$ cat src/rtl/snake_game_ctrl_pkg.sv
// -----------------------------------------------------------------------------
// snake_game_ctrl_pkg
// Shared constants and types for the snake game sequencer and its fruit placer.
//   GAME_WIDTH / GAME_HEIGHT : playfield size in cells; legal cells are 1..N
//   MAX_LENGTH               : longest body the engine can hold
//   DIR_*                    : heading encoding; a heading and its reverse
//                              differ only in bit 0
//   game_state_t             : top-level game state, visible on o_state
//   fruit_state_t            : fruit placement state
// -----------------------------------------------------------------------------
package snake_game_ctrl_pkg;

  localparam int GAME_WIDTH  = 20;
  localparam int GAME_HEIGHT = 12;
  localparam int MAX_LENGTH  = 32;

  localparam logic [1:0] DIR_RIGHT = 2'b00;
  localparam logic [1:0] DIR_LEFT  = 2'b01;
  localparam logic [1:0] DIR_DOWN  = 2'b10;
  localparam logic [1:0] DIR_UP    = 2'b11;

  typedef enum logic [1:0] {
    G_IDLE = 2'b00,
    G_RUN  = 2'b01,
    G_LOST = 2'b10,
    G_WON  = 2'b11
  } game_state_t;

  typedef enum logic [1:0] {
    F_IDLE  = 2'b00,
    F_ROLL  = 2'b01,
    F_CHECK = 2'b10
  } fruit_state_t;

  function automatic logic [1:0] reverse_dir(input logic [1:0] d);
    return d ^ 2'b01;
  endfunction

  // 16-bit Fibonacci LFSR, taps 16,15,13,4 (bits 15,14,12,3).
  function automatic logic [15:0] lfsr_next(input logic [15:0] s);
    return {s[14:0], s[15] ^ s[14] ^ s[12] ^ s[3]};
  endfunction

endpackage

$ cat src/rtl/snake_game_ctrl_if.sv
// -----------------------------------------------------------------------------
// snake_game_ctrl_if
// Bus between the game sequencer (master) and the snake body engine (slave).
// Signal prefixes are from the sequencer's point of view.
//   o_snake_rst_n          engine synchronous reset, active-low
//   o_tick / o_dir         step request (held until the head moves) + heading
//   o_eat                  one-cycle grow pulse
//   o_fruit_x/y/valid      fruit cell and its placed-and-checked flag
//   i_head_x/y, i_head_dir engine head position and heading
//   i_pos_x/y, i_pos_valid continuous body scan, head first
//   i_failure / i_success  engine end-of-game flags
// -----------------------------------------------------------------------------
interface snake_game_ctrl_if;
  logic       o_snake_rst_n;
  logic       o_tick;
  logic [1:0] o_dir;
  logic       o_eat;
  logic [4:0] o_fruit_x;
  logic [3:0] o_fruit_y;
  logic       o_fruit_valid;
  logic [4:0] i_head_x;
  logic [3:0] i_head_y;
  logic [1:0] i_head_dir;
  logic [4:0] i_pos_x;
  logic [3:0] i_pos_y;
  logic       i_pos_valid;
  logic       i_failure;
  logic       i_success;

  modport master (
    output o_snake_rst_n, o_tick, o_dir, o_eat, o_fruit_x, o_fruit_y, o_fruit_valid,
    input  i_head_x, i_head_y, i_head_dir, i_pos_x, i_pos_y, i_pos_valid,
           i_failure, i_success
  );

  modport slave (
    input  o_snake_rst_n, o_tick, o_dir, o_eat, o_fruit_x, o_fruit_y, o_fruit_valid,
    output i_head_x, i_head_y, i_head_dir, i_pos_x, i_pos_y, i_pos_valid,
           i_failure, i_success
  );
endinterface

$ cat src/rtl/snake_fruit_placer.sv
// -----------------------------------------------------------------------------
// snake_fruit_placer
// Places the fruit from a free-running LFSR and rejects cells on the body by
// watching one full body scan from the engine.
//   clk, rst        clock, asynchronous active-high reset
//   i_start         pulse: drop the current fruit and place a new one
//   i_head_x/y      engine head (scan start marker, restart on move)
//   i_pos_x/y/valid engine body scan
//   o_fruit_x/y     fruit cell (last accepted candidate)
//   o_fruit_valid   candidate survived a full scan with no body hit
// -----------------------------------------------------------------------------
module snake_fruit_placer
  import snake_game_ctrl_pkg::*;
#(
  parameter logic [15:0] LFSR_SEED = 16'hACE1
) (
  input  logic       clk,
  input  logic       rst,
  input  logic       i_start,
  input  logic [4:0] i_head_x,
  input  logic [3:0] i_head_y,
  input  logic [4:0] i_pos_x,
  input  logic [3:0] i_pos_y,
  input  logic       i_pos_valid,
  output logic [4:0] o_fruit_x,
  output logic [3:0] o_fruit_y,
  output logic       o_fruit_valid
);

  fruit_state_t r_fstate, w_fnext;
  logic [15:0]  r_lfsr;
  logic [4:0]   r_fx;
  logic [3:0]   r_fy;
  logic         r_fvalid;
  logic         r_scan_on, w_scan_nxt;
  logic [4:0]   r_hx_p;
  logic [3:0]   r_hy_p;

  logic [4:0]   w_cx;
  logic [3:0]   w_cy;
  logic         w_cand_in, w_head_moved, w_at_head, w_at_cand;
  logic         w_load, w_set_valid;

  assign w_cx = r_lfsr[4:0];
  assign w_cy = r_lfsr[8:5];
  assign w_cand_in = (w_cx != 5'd0) && (w_cx <= 5'(GAME_WIDTH)) &&
                     (w_cy != 4'd0) && (w_cy <= 4'(GAME_HEIGHT));
  assign w_head_moved = (i_head_x != r_hx_p) || (i_head_y != r_hy_p);
  assign w_at_head = i_pos_valid && (i_pos_x == i_head_x) && (i_pos_y == i_head_y);
  assign w_at_cand = i_pos_valid && (i_pos_x == r_fx) && (i_pos_y == r_fy);

  always_ff @(posedge clk or posedge rst) begin
    if (rst) begin
      r_fstate  <= F_IDLE;
      r_lfsr    <= LFSR_SEED;
      r_fx      <= 5'd1;
      r_fy      <= 4'd1;
      r_fvalid  <= 1'b0;
      r_scan_on <= 1'b0;
      r_hx_p    <= 5'd0;
      r_hy_p    <= 4'd0;
    end else begin
      // LFSR runs in every state so the fruit depends on player timing.
      r_lfsr    <= lfsr_next(r_lfsr);
      r_fstate  <= w_fnext;
      r_scan_on <= w_scan_nxt;
      r_hx_p    <= i_head_x;
      r_hy_p    <= i_head_y;
      if (w_load) begin
        r_fx <= w_cx;
        r_fy <= w_cy;
      end
      if (i_start)          r_fvalid <= 1'b0;
      else if (w_set_valid) r_fvalid <= 1'b1;
    end
  end

  // r_scan_on marks that the scan passed the head cell; from there until
  // i_pos_valid falls every body cell has been presented exactly once.
  always_comb begin
    w_fnext     = r_fstate;
    w_scan_nxt  = r_scan_on;
    w_load      = 1'b0;
    w_set_valid = 1'b0;
    if (i_start) begin
      w_fnext    = F_ROLL;
      w_scan_nxt = 1'b0;
    end else begin
      case (r_fstate)
        F_IDLE: ;
        F_ROLL: begin
          if (w_cand_in) begin
            w_load     = 1'b1;
            w_fnext    = F_CHECK;
            w_scan_nxt = 1'b0;
          end
        end
        F_CHECK: begin
          if (w_head_moved) begin
            // Body changed under us: the partial scan is worthless.
            w_scan_nxt = 1'b0;
          end else if (!r_scan_on) begin
            if (w_at_head) begin
              if (w_at_cand) w_fnext = F_ROLL;
              else           w_scan_nxt = 1'b1;
            end
          end else if (w_at_cand) begin
            w_fnext    = F_ROLL;
            w_scan_nxt = 1'b0;
          end else if (!i_pos_valid) begin
            w_fnext     = F_IDLE;
            w_set_valid = 1'b1;
            w_scan_nxt  = 1'b0;
          end
        end
        default: w_fnext = F_IDLE;
      endcase
    end
  end

  assign o_fruit_x     = r_fx;
  assign o_fruit_y     = r_fy;
  assign o_fruit_valid = r_fvalid;

endmodule

$ cat src/rtl/snake_game_ctrl.sv
// -----------------------------------------------------------------------------
// snake_game_ctrl
// Game sequencer for the snake body engine: game FSM, step pacing from video
// frames, direction capture with reversal rejection, eat pulse and scoring.
// Fruit placement lives in snake_fruit_placer.
//   clk, rst   clock, asynchronous active-high reset
//   i_frame    one-cycle pulse per video frame
//   i_btn      synchronised buttons, bit n requests heading n
//   bus        snake_game_ctrl_if.master towards the engine
//   o_state    00 IDLE, 01 RUN, 10 LOST, 11 WON
//   o_score    fruits eaten, saturating at 255
// Build option: define SNAKE_SPEEDUP_EN to shorten the step period by one
// frame per 4 fruits, never below MIN_TICK_FRAMES. Without it the period is
// fixed at TICK_FRAMES.
// -----------------------------------------------------------------------------
module snake_game_ctrl
  import snake_game_ctrl_pkg::*;
#(
  parameter int          TICK_FRAMES     = 8,
  parameter int          MIN_TICK_FRAMES = 2,
  parameter logic [15:0] LFSR_SEED       = 16'hACE1
) (
  input  logic                clk,
  input  logic                rst,
  input  logic                i_frame,
  input  logic [3:0]          i_btn,
  snake_game_ctrl_if.master   bus,
  output logic [1:0]          o_state,
  output logic [7:0]          o_score
);

  game_state_t r_state, w_state_nxt;
  logic [3:0]  r_btn_prev, w_btn_rise;
  logic        r_snake_rst_n, r_tick, r_eat;
  logic [1:0]  r_pending_dir, r_dir, w_cand_dir;
  logic [7:0]  r_score, r_frame_cnt, w_period;
  logic [4:0]  r_prev_hx;
  logic [3:0]  r_prev_hy;
  logic        w_run_active, w_start_game, w_moved, w_eat_hit, w_cand_ok;
  logic [4:0]  w_fruit_x;
  logic [3:0]  w_fruit_y;
  logic        w_fruit_valid;

  assign w_btn_rise = i_btn & ~r_btn_prev;

  always_ff @(posedge clk or posedge rst) begin
    if (rst) r_btn_prev <= 4'd0;
    else     r_btn_prev <= i_btn;
  end

  always_ff @(posedge clk or posedge rst) begin
    if (rst) r_state <= G_IDLE;
    else     r_state <= w_state_nxt;
  end

  always_comb begin
    w_state_nxt = r_state;
    case (r_state)
      G_IDLE: if (|w_btn_rise) w_state_nxt = G_RUN;
      G_RUN: begin
        if (bus.i_failure)      w_state_nxt = G_LOST;
        else if (bus.i_success) w_state_nxt = G_WON;
      end
      G_LOST, G_WON: if (|w_btn_rise) w_state_nxt = G_IDLE;
      default: w_state_nxt = G_IDLE;
    endcase
  end

  // Pacing and eating only act while the game stays in RUN this cycle, so a
  // failure/success cycle already freezes tick and eat.
  assign w_run_active = (r_state == G_RUN) && (w_state_nxt == G_RUN);
  assign w_start_game = (r_state == G_IDLE) && (w_state_nxt == G_RUN);
  assign w_moved      = r_tick && ((bus.i_head_x != r_prev_hx) || (bus.i_head_y != r_prev_hy));
  assign w_eat_hit    = w_run_active && w_moved && w_fruit_valid &&
                        (bus.i_head_x == w_fruit_x) && (bus.i_head_y == w_fruit_y);

  // Lowest-index rising button wins; a reversal of the current heading is dropped.
  always_comb begin
    w_cand_dir = 2'd0;
    if (w_btn_rise[0])      w_cand_dir = 2'd0;
    else if (w_btn_rise[1]) w_cand_dir = 2'd1;
    else if (w_btn_rise[2]) w_cand_dir = 2'd2;
    else if (w_btn_rise[3]) w_cand_dir = 2'd3;
  end
  assign w_cand_ok = (|w_btn_rise) && !r_tick && (reverse_dir(w_cand_dir) != bus.i_head_dir);

`ifdef SNAKE_SPEEDUP_EN
  always_comb begin
    if (TICK_FRAMES - int'(r_score[7:2]) < MIN_TICK_FRAMES) w_period = 8'(MIN_TICK_FRAMES);
    else w_period = 8'(TICK_FRAMES - int'(r_score[7:2]));
  end
`else
  logic [7:0] w_unused_min;
  assign w_unused_min = 8'(MIN_TICK_FRAMES);
  assign w_period     = 8'(TICK_FRAMES);
`endif

  always_ff @(posedge clk or posedge rst) begin
    if (rst) begin
      r_snake_rst_n <= 1'b0;
      r_tick        <= 1'b0;
      r_eat         <= 1'b0;
      r_pending_dir <= 2'd0;
      r_dir         <= 2'd0;
      r_score       <= 8'd0;
      r_frame_cnt   <= 8'd0;
      r_prev_hx     <= 5'd0;
      r_prev_hy     <= 4'd0;
    end else begin
      // Engine leaves reset together with the first RUN cycle.
      r_snake_rst_n <= (w_state_nxt != G_IDLE);
      r_eat         <= w_eat_hit;
      if (w_cand_ok) r_pending_dir <= w_cand_dir;

      if (w_start_game)                         r_score <= 8'd0;
      else if (w_eat_hit && r_score != 8'hFF)   r_score <= r_score + 8'd1;

      if (!w_run_active) begin
        r_frame_cnt <= 8'd0;
        r_tick      <= 1'b0;
      end else if (r_tick) begin
        // Frames are not counted while a step is outstanding.
        if (w_moved) r_tick <= 1'b0;
      end else if (i_frame) begin
        // >= keeps the step coming if the period shrank below the count.
        if (r_frame_cnt >= (w_period - 8'd1)) begin
          r_frame_cnt <= 8'd0;
          r_tick      <= 1'b1;
          r_prev_hx   <= bus.i_head_x;
          r_prev_hy   <= bus.i_head_y;
          r_dir       <= r_pending_dir;
        end else begin
          r_frame_cnt <= r_frame_cnt + 8'd1;
        end
      end
    end
  end

  snake_fruit_placer #(
    .LFSR_SEED(LFSR_SEED)
  ) u_fruit (
    .clk          (clk),
    .rst          (rst),
    .i_start      (w_start_game | w_eat_hit),
    .i_head_x     (bus.i_head_x),
    .i_head_y     (bus.i_head_y),
    .i_pos_x      (bus.i_pos_x),
    .i_pos_y      (bus.i_pos_y),
    .i_pos_valid  (bus.i_pos_valid),
    .o_fruit_x    (w_fruit_x),
    .o_fruit_y    (w_fruit_y),
    .o_fruit_valid(w_fruit_valid)
  );

  assign bus.o_snake_rst_n = r_snake_rst_n;
  assign bus.o_tick        = r_tick;
  assign bus.o_dir         = r_dir;
  assign bus.o_eat         = r_eat;
  assign bus.o_fruit_x     = w_fruit_x;
  assign bus.o_fruit_y     = w_fruit_y;
  assign bus.o_fruit_valid = w_fruit_valid;
  assign o_state           = r_state;
  assign o_score           = r_score;

endmodule

$ cat src/flat_wrapper.sv
// flat-port wrapper written by rule: the top's interface ports become plain ports
module snake_game_ctrl_flat import snake_game_ctrl_pkg::*;
#(
  parameter int          TICK_FRAMES     = 8,
  parameter int          MIN_TICK_FRAMES = 2,
  parameter logic [15:0] LFSR_SEED       = 16'hACE1
)
  (clk, rst, i_frame, i_btn, o_state, o_score, bus_o_snake_rst_n, bus_o_tick, bus_o_dir, bus_o_eat, bus_o_fruit_x, bus_o_fruit_y, bus_o_fruit_valid, bus_i_head_x, bus_i_head_y, bus_i_head_dir, bus_i_pos_x, bus_i_pos_y, bus_i_pos_valid, bus_i_failure, bus_i_success);
  snake_game_ctrl_if bus_i ();
  input  logic clk;
  input  logic rst;
  input  logic i_frame;
  input  logic [3:0] i_btn;
  output logic [1:0] o_state;
  output logic [7:0] o_score;
  output wire logic [$bits(bus_i.o_snake_rst_n)-1:0] bus_o_snake_rst_n;
  output wire logic [$bits(bus_i.o_tick)-1:0] bus_o_tick;
  output wire logic [$bits(bus_i.o_dir)-1:0] bus_o_dir;
  output wire logic [$bits(bus_i.o_eat)-1:0] bus_o_eat;
  output wire logic [$bits(bus_i.o_fruit_x)-1:0] bus_o_fruit_x;
  output wire logic [$bits(bus_i.o_fruit_y)-1:0] bus_o_fruit_y;
  output wire logic [$bits(bus_i.o_fruit_valid)-1:0] bus_o_fruit_valid;
  input wire logic [$bits(bus_i.i_head_x)-1:0] bus_i_head_x;
  input wire logic [$bits(bus_i.i_head_y)-1:0] bus_i_head_y;
  input wire logic [$bits(bus_i.i_head_dir)-1:0] bus_i_head_dir;
  input wire logic [$bits(bus_i.i_pos_x)-1:0] bus_i_pos_x;
  input wire logic [$bits(bus_i.i_pos_y)-1:0] bus_i_pos_y;
  input wire logic [$bits(bus_i.i_pos_valid)-1:0] bus_i_pos_valid;
  input wire logic [$bits(bus_i.i_failure)-1:0] bus_i_failure;
  input wire logic [$bits(bus_i.i_success)-1:0] bus_i_success;
  assign bus_o_snake_rst_n = bus_i.o_snake_rst_n;
  assign bus_o_tick = bus_i.o_tick;
  assign bus_o_dir = bus_i.o_dir;
  assign bus_o_eat = bus_i.o_eat;
  assign bus_o_fruit_x = bus_i.o_fruit_x;
  assign bus_o_fruit_y = bus_i.o_fruit_y;
  assign bus_o_fruit_valid = bus_i.o_fruit_valid;
  assign bus_i.i_head_x = bus_i_head_x;
  assign bus_i.i_head_y = bus_i_head_y;
  assign bus_i.i_head_dir = bus_i_head_dir;
  assign bus_i.i_pos_x = bus_i_pos_x;
  assign bus_i.i_pos_y = bus_i_pos_y;
  assign bus_i.i_pos_valid = bus_i_pos_valid;
  assign bus_i.i_failure = bus_i_failure;
  assign bus_i.i_success = bus_i_success;
  snake_game_ctrl #(.TICK_FRAMES(TICK_FRAMES), .MIN_TICK_FRAMES(MIN_TICK_FRAMES), .LFSR_SEED(LFSR_SEED)) u_core (.clk(clk), .rst(rst), .i_frame(i_frame), .i_btn(i_btn), .bus(bus_i), .o_state(o_state), .o_score(o_score));
endmodule
$ cat config.mk
export PLATFORM = asap7
export DESIGN_NAME = snake_game_ctrl_flat
export DESIGN_NICKNAME = d
export VERILOG_FILES = /design/src/rtl/snake_game_ctrl_pkg.sv /design/src/rtl/snake_game_ctrl_if.sv /design/src/rtl/snake_fruit_placer.sv /design/src/rtl/snake_game_ctrl.sv /design/src/flat_wrapper.sv
export SDC_FILE = /design/constraint.sdc
export NUM_CORES = 1
export LEC_CHECK = 0
export ABC_CLOCK_PERIOD_IN_PS = 260
export BUFFER_PORTS_ARGS = -buffer_cell BUFx2_ASAP7_75t_R
export CORE_AREA = 1 1 11.6 11.8
export CORNER = BC
export CTS_CLUSTER_DIAMETER = 10
export CTS_CLUSTER_SIZE = 12
export DETAILED_ROUTE_END_ITERATION = 12
export DIE_AREA = 0 0 12.6 12.8
export PLACE_DENSITY = 0.74
export SYNTH_ARGS = -nofsm -noshare
export SYNTH_HDL_FRONTEND = slang
export SYNTH_SLANG_ARGS = --single-unit
$ cat constraint.sdc
# times in ps, capacitances in fF
create_clock -name clk -period 260 [get_ports clk]
set_clock_uncertainty 5 [all_clocks]
set_input_delay 26 -clock clk [delete_from_list [all_inputs] [get_ports clk]]
set_output_delay 26 -clock clk [all_outputs]
set_load 5 [all_outputs]
==> results.py, run 1 <==
metrics = {
    "status": {
        "outcome": "finished, violations left",
        "failed_checks": "hold timing",
    },
    "yosys": {
        "yosysTopAreaCellShare_pct": 48.9,
        "ys_types": 41,
        "yosysWarnings": 1,
        "syn_area_um2": 55.0,
        "seq_area_frac_synth_pct": 48.9,
        "yosys-top-cells-area": "DFFASRHQNx1 (49%), XNOR2x2 (5.5%), XOR2x2 (4.7%)",
        "netlist.top_cell.by_area": "DFFASRHQNx1",
        "synth.avg_cell_area_um2": 0.156,
        "ys_seq_elements": 71,
        "synthCells": 352,
        "ys_async_sr_fraction_pct": 100,
        "synth-main-ff-cell": "DFFASRHQNx1",
    },
    "worst_setup_path": {
        "critPathLaunch": "u_core.o_score[1]",
        "cp.required_ps": 288,
        "crit_path_max_fanout": 5,
        "r2r-end": "u_core.o_score[0]",
        "worstSetupEndpointType": "flop",
        "r2r_slack_ps": 24,
        "reg2reg_depth": 6,
        "arrival_ps": 263,
        "start_kind": "flop",
        "crit_type": "flop to flop",
        "r2r-start": "u_core.o_score[1]",
    },
    "global_routing": {
        "overflow": 0,
        "top_usage_layer": "M2",
        "use_m2_pct": 20.1,
        "grt_max_degree": 39,
        "use_m4_pct": 1.53,
        "grt_pass1_vias": 3602,
        "grt_usage_pct": 8.26,
        "m3_usage_pct": 15.5,
        "grt_pass1_wl_um": 1730,
    },
    "place": {
        "place_inst": 548,
        "portBuffers": 54,
        "dp_hpwl_um": 788,
        "place_congestion": 0.590,
        "place_ws_ps": 31.4,
    },
    "sta": {
        "fin_crit_ps": 236,
        "final.setup.tns_ps": 0,
        "whs_ps": -1.56,
        "rsz0062_at_grt": "false",
        "relSlewSlack_pct": 52.5,
        "final_hold_viol_count": 1,
        "worst_slew_pin_slew_ps": 152,
        "fmax_mhz": 4240,
        "slew_viol_final": 0,
        "period_share_pct": 90.6,
        "finalWorstSetupSlack_ps": 24.3,
        "setup_viol": 0,
    },
    "pwr": {
        "leakagePower_nw": 35.4,
        "power.density_nw_per_um2": 11000,
        "peakVddDrop_mv": 4.80,
    },
    "flow_run": {
        "maxCapViolations": 0,
    },
    "floorplan": {
        "top_level_ports": 55,
        "row_count": 39,
        "die-area_um2": 161,
        "core_um2": 111,
        "initial_core_util_pct": 49.6,
        "die_y_um": 12.8,
        "die_w_um": 12.6,
    },
    "drt": {
        "antenna_left": 0,
        "initialDrtViolationCount": 138,
        "drt_wl_total_um": 1040,
        "routedLengthm2_um": 406,
        "via_per_inst": 6.40,
        "wl_m4_um": 98,
        "drc": 0,
        "firstDrtPassIters": 4,
        "wire_per_inst_um": 1.73,
        "wl_m3_um": 486,
        "vias": 3835,
    },
    "clock_network": {
        "clkSlewWorstSetupHoldPaths_ps": 25,
        "cts_buffer_depth": 2,
        "cts_num_sinks": 71,
        "clock-root-buffer": "BUFx2",
        "cts_buffers": 9,
        "post_cts_resize_count": 0,
        "htreeDepth": 3,
        "cts-hold-fix-buffers": 35,
        "clock_latency_ps": 46,
        "cts_tree": "done",
        "cts_setup_buffers": 0,
    },
    "final_layout": {
        "n_antenna_cell": 0,
        "num-fill-cells": 635,
        "instances_no_fill": 599,
        "layout-drive-gt1-share_pct": 37.4,
        "areaGrowthSynthToFinish_pct": 23.0,
        "layout.nets": 546,
    },
    "min_path": {
        "hp-class": "input pin to async pin",
    },
}
-- worst max-delay path: stages (launching register included) --
cell and delay, ps:
DFFASRHQNx1 56, OR4x1 38, OR3x1 31, OR3x1 27, AND5x1 27, XNOR2x2 23
AND2x2 14
-- stage by stage --
stage | instance area (um2) | util [%] | power [mW]
after detailed placement | 63.9 | 57.6 | 0.519
after CTS | 67.7 | 61.0 | 0.750
final | 67.7 | 61.0 | 0.746
after global placement | 63.9 | 57.6 | 0.517
after global routing | 67.7 | 61.0 | 0.774
after floorplan | 58.1 | - | 0.486
-- synth_stat cells, types with 2 or more instances --
cell         number
DFFASRHQNx1      71
INVx1            54
NAND2x1          23
XNOR2x2          19
AND3x1           18
OA21x2           16
XOR2x2           16
AOI21x1          15
OR3x1            12
AND4x1            9
NOR2x1            9
AO21x1            8
OA211x2           7
OR2x2             7
AND2x2            6
BUFx2             6
BUFx3             6
OR4x1             6
AO221x1           5
OAI22x1           5
AND3x2            3
AND5x1            3
NOR3x1            3
OAI21x1           3
OR5x1             3
AO22x1            2
AOI211x1          2
BUFx6f            2
-- state kept, by name, indices dropped and copies added, names as in the netlist, 3 cells and up --
signal	count
u_core.u_fruit.r_lfsr	16
u_core.o_score	8
u_core.r_prev_hx	5
u_core.u_fruit.o_fruit_x	5
u_core.u_fruit.r_hx_p	5
u_core.r_btn_prev	4
u_core.r_prev_hy	4
u_core.u_fruit.o_fruit_y	4
u_core.u_fruit.r_hy_p	4
u_core.r_frame_cnt	3
-- area by class of cell --
type	count	area [um2]	area share [%]
tie cells	71	3.11	4.59
repair buffers	97	7.30	10.8
clock inverters	3	0.219	0.323
flip-flops and latches	71	26.9	39.8
inverters	55	2.43	3.60
clock buffers	13	1.05	1.55
multi-input cells	211	24.4	36.0
well taps	78	2.27	3.36
-- cell usage in the layout, fill, tap and decap left out, types with 3 or more instances in the layout --
cell,synthesis,layout
TIEHIx1,1,71
AO21x1,8,8
NOR2x1,9,9
BUFx2,6,101
BUFx3,6,6
OR5x1,3,3
OR2x2,7,7
NAND2x1,23,23
NOR3x1,3,3
OA211x2,7,7
AND3x2,3,3
OR4x1,6,6
OA21x2,16,16
XNOR2x2,19,19
OAI22x1,5,5
AND2x2,6,6
OAI21x1,3,3
AND3x1,18,18
AO221x1,5,5
DFFASRHQNx1,71,71
INVx1,54,53
AND5x1,3,3
OR3x1,12,12
INVx3,0,3
XOR2x2,16,16
AND4x1,9,9
AOI21x1,15,15
-- where the power goes --
group / total, mW / leakage [nW] / switching (mW) / internal (mW)
Sequential: 0.324 / 7.99 / 0.0175 / 0.306
Combinational: 0.197 / 26.6 / 0.114 / 0.0832
Clock: 0.225 / 0.821 / 0.141 / 0.0839
-- how the worst max path moves through the flow --
| stage | to | slack, ps |
|---|---|---|
| floorplan | u_core.u_fruit.o_fruit_x[0] | 32 |
| global placement | u_core.o_score[7] | 34 |
| detailed placement | u_core.o_score[0] | 31 |
| CTS | u_core.o_score[0] | 26 |
| global route | u_core.o_score[0] | 22 |
| finish | u_core.o_score[0] | 24 |
-- metal layers --
metal | up-vias | share of wire [%]
M2 | 2105 | 39
M7 | - | 0
M4 | 47 | 9.4
M5 | 0 | 4.6
M3 | 247 | 47
M1 | 1436 | -
M6 | 0 | 0
-- cell families after synthesis --
family          after synthesis  share of synthesized area (%)
simple gates                106                           18.7
flops                        71                           48.9
compound gates               69                           15.1
buf+inv                      69                           6.68
xor+xnor                     36                           10.5
other cells                   1                         0.0795
Power figures use the tool's default switching activity.
==> run 2, diff against run 1 <==
Settings changed: CORE_AREA 1 1 11.6 11.8 to 1 1 11.7 11.9, DIE_AREA 0 0 12.6 12.8 to 0 0 12.7 12.9, PLACE_DENSITY 0.74 to 0.73.
==> results.py, run 2 (synthesis gave the netlist of run 1 again) <==
metrics = {
    "status": {
        "outcome": "finished clean",
    },
    "drt": {
        "wire_per_inst_um": 1.79,
        "drt_wl_total_um": 1090,
        "antenna_left": 0,
        "firstDrtPassIters": 3,
        "vias": 3885,
        "drc": 0,
        "via_per_inst": 6.42,
        "initialDrtViolationCount": 160,
    },
    "final_layout": {
        "largest_register_ff_count": 16,
        "areaGrowthSynthToFinish_pct": 24.6,
        "layout-drive-gt1-share_pct": 37.9,
        "n_antenna_cell": 0,
        "top_register": "u_core.u_fruit.r_lfsr",
        "final_cell_mix": "BUFx2 (92), DFFASRHQNx1 (71), TIEHIx1 (71), INVx1 (53), NAND2x1 (23)",
        "layout.nets": 551,
        "mostFrequentLayoutCell": "BUFx2",
    },
    "floorplan": {
        "row_count": 40,
        "top_level_ports": 55,
        "die_y_um": 12.9,
        "initial_core_util_pct": 47.9,
        "die-area_um2": 164,
        "core_um2": 115,
        "die_w_um": 12.7,
    },
    "sta": {
        "relSlewSlack_pct": 71.1,
        "setup_viol": 0,
        "final_hold_viol_count": 0,
        "fin_crit_ps": 232,
        "slew_viol_final": 0,
        "final.setup.tns_ps": 0,
        "fmax_mhz": 4310,
        "period_share_pct": 89.2,
        "worst_slew_pin_slew_ps": 92.5,
        "rsz0062_at_grt": "false",
    },
    "flow_run": {
        "maxCapViolations": 0,
    },
    "place": {
        "portBuffers": 54,
        "dp_hpwl_um": 826,
        "place_congestion": 0.583,
    },
    "worst_setup_path": {
        "cp.required_ps": 288,
        "start_kind": "flop",
        "r2r-end": "u_core.u_fruit.o_fruit_x[2]",
        "path_cells": "AO22x2 -> AO221x1 -> NAND3x2 -> OA31x2 -> NAND2x2 -> AOI21x1",
        "slowest_stage": "DFFASRHQNx1",
        "reg2reg_depth": 6,
        "r2r_slack_ps": 28,
        "crit_type": "flop to flop",
        "critical_path.max_stage_delay_ps": 46,
        "crit_path_max_fanout": 12,
        "arrival_ps": 260,
        "r2r-start": "u_core.r_btn_prev[0]",
        "worstSetupEndpointType": "flop",
    },
    "clock_network": {
        "cts_num_sinks": 71,
        "cts_setup_buffers": 0,
        "cts_buffer_depth": 2,
        "cts_buffers": 9,
        "clock_latency_ps": 47,
        "clkSlewWorstSetupHoldPaths_ps": 17,
        "htreeDepth": 3,
        "cts_tree": "done",
        "clock-root-buffer": "BUFx4",
    },
    "pwr": {
        "leakagePower_nw": 36.2,
        "peakVddDrop_mv": 5.52,
        "p_int_mw": 0.535,
        "power.density_nw_per_um2": 12000,
        "sequentialPowerShare_pct": 39.6,
        "combPwrFrac_pct": 24.3,
        "p_switching_mw": 0.286,
        "power_mw": 0.821,
        "p_sw_share_pct": 34.8,
        "pwr-share-clk_pct": 36.1,
    },
    "min_path": {
        "hold_depth": 4,
        "min_from": "bus_i_head_dir[0]",
        "hp-class": "input pin to flop",
        "hold_end": "u_core.r_pending_dir[0]",
    },
    "global_routing": {
        "grt_pass1_wl_um": 1780,
        "overflow": 0,
        "grt_max_degree": 25,
        "grt_usage_pct": 8.56,
        "grt_pass1_vias": 3731,
    },
}
run 2: cell count changes in the layout (fill, tap and decap cells not counted):
cell	previous run	this run
BUFx2	101	92
BUFx12	0	2
BUFx4	0	9
INVx3	3	2
BUFx3	6	9
INVx4	0	1
INVx5	0	1
BUFx6f	2	1
BUFx8	1	0
run 2: power by group through the flow:
stage / clock network [mW] / registers (mW) / logic [mW]
after floorplan: 0 / 0.329 / 0.158
after global placement: 0 / 0.333 / 0.184
after detailed placement: 0 / 0.333 / 0.186
after CTS: 0.299 / 0.325 / 0.199
after global routing: 0.312 / 0.326 / 0.209
final: 0.296 / 0.325 / 0.200
run 2: worst max path at each step:
| stage | from | end | slack [ps] |
|---|---|---|---|
| after global routing | u_core.r_btn_prev[0] | u_core.u_fruit.o_fruit_y[2] | 20 |
| after detailed placement | u_core.o_score[1] | u_core.o_score[0] | 33 |
| final | u_core.r_btn_prev[0] | u_core.u_fruit.o_fruit_x[2] | 28 |
| after floorplan | rst | u_core.u_fruit.o_fruit_x[0] | 32 |
| after CTS | u_core.r_btn_prev[0] | u_core.u_fruit.o_fruit_x[2] | 31 |
| after global placement | u_core.o_score[1] | u_core.o_score[0] | 35 |
run 2: routing by layer:
metal | up-vias | wire length [um] | track usage [%]
M1 | 1443 | - | -
M2 | 2148 | 402 | 19.2
M3 | 249 | 536 | 16.9
M4 | 45 | 96 | 2.24
M5 | 0 | 50 | 3.86
M6 | 0 | 0 | 0
M7 | - | 0 | 0
run 2: layout make-up:
cell class,count,area (um2)
fillers,603,46.4
flip-flops and latches,71,26.9
tie cells,71,3.11
clock buffers,11,1.39
repair buffers,102,7.64
clock inverters,4,0.335
inverters,55,2.43
well taps,80,2.33
multi-input cells,211,24.4
run 2: timing repair:
item                      in CTS  in global routing
hold endpoints to repair      44                  1
gates resized for setup        0                  0
hold buffers                  37                  1
run 2: worst max-delay path: cells and delay by family, from the launching register on:
family | cells | cell delay [ps]
AO/OA/AOI/OAI | 4 | 111
AND/OR/NAND/NOR | 2 | 51
flip-flops | 1 | 46
run 2: stage by stage:
step | instance area (um2) | setup slack, ps | hold slack (ps) | util [%] | std cells
2_1_floorplan | 58.1 | 31.6 | 11.0 | - | 422
3_3_place_gp | 64.0 | 34.8 | 23.9 | 55.7 | 552
3_5_place_dp | 64.0 | 33.0 | 24.0 | 55.7 | 552
4_1_cts | 68.5 | 31.1 | 1.46 | 59.6 | 604
5_1_grt | 68.5 | 20.5 | 3.25 | 59.6 | 605
6_report | 68.5 | 28.2 | 5.33 | 59.6 | 605
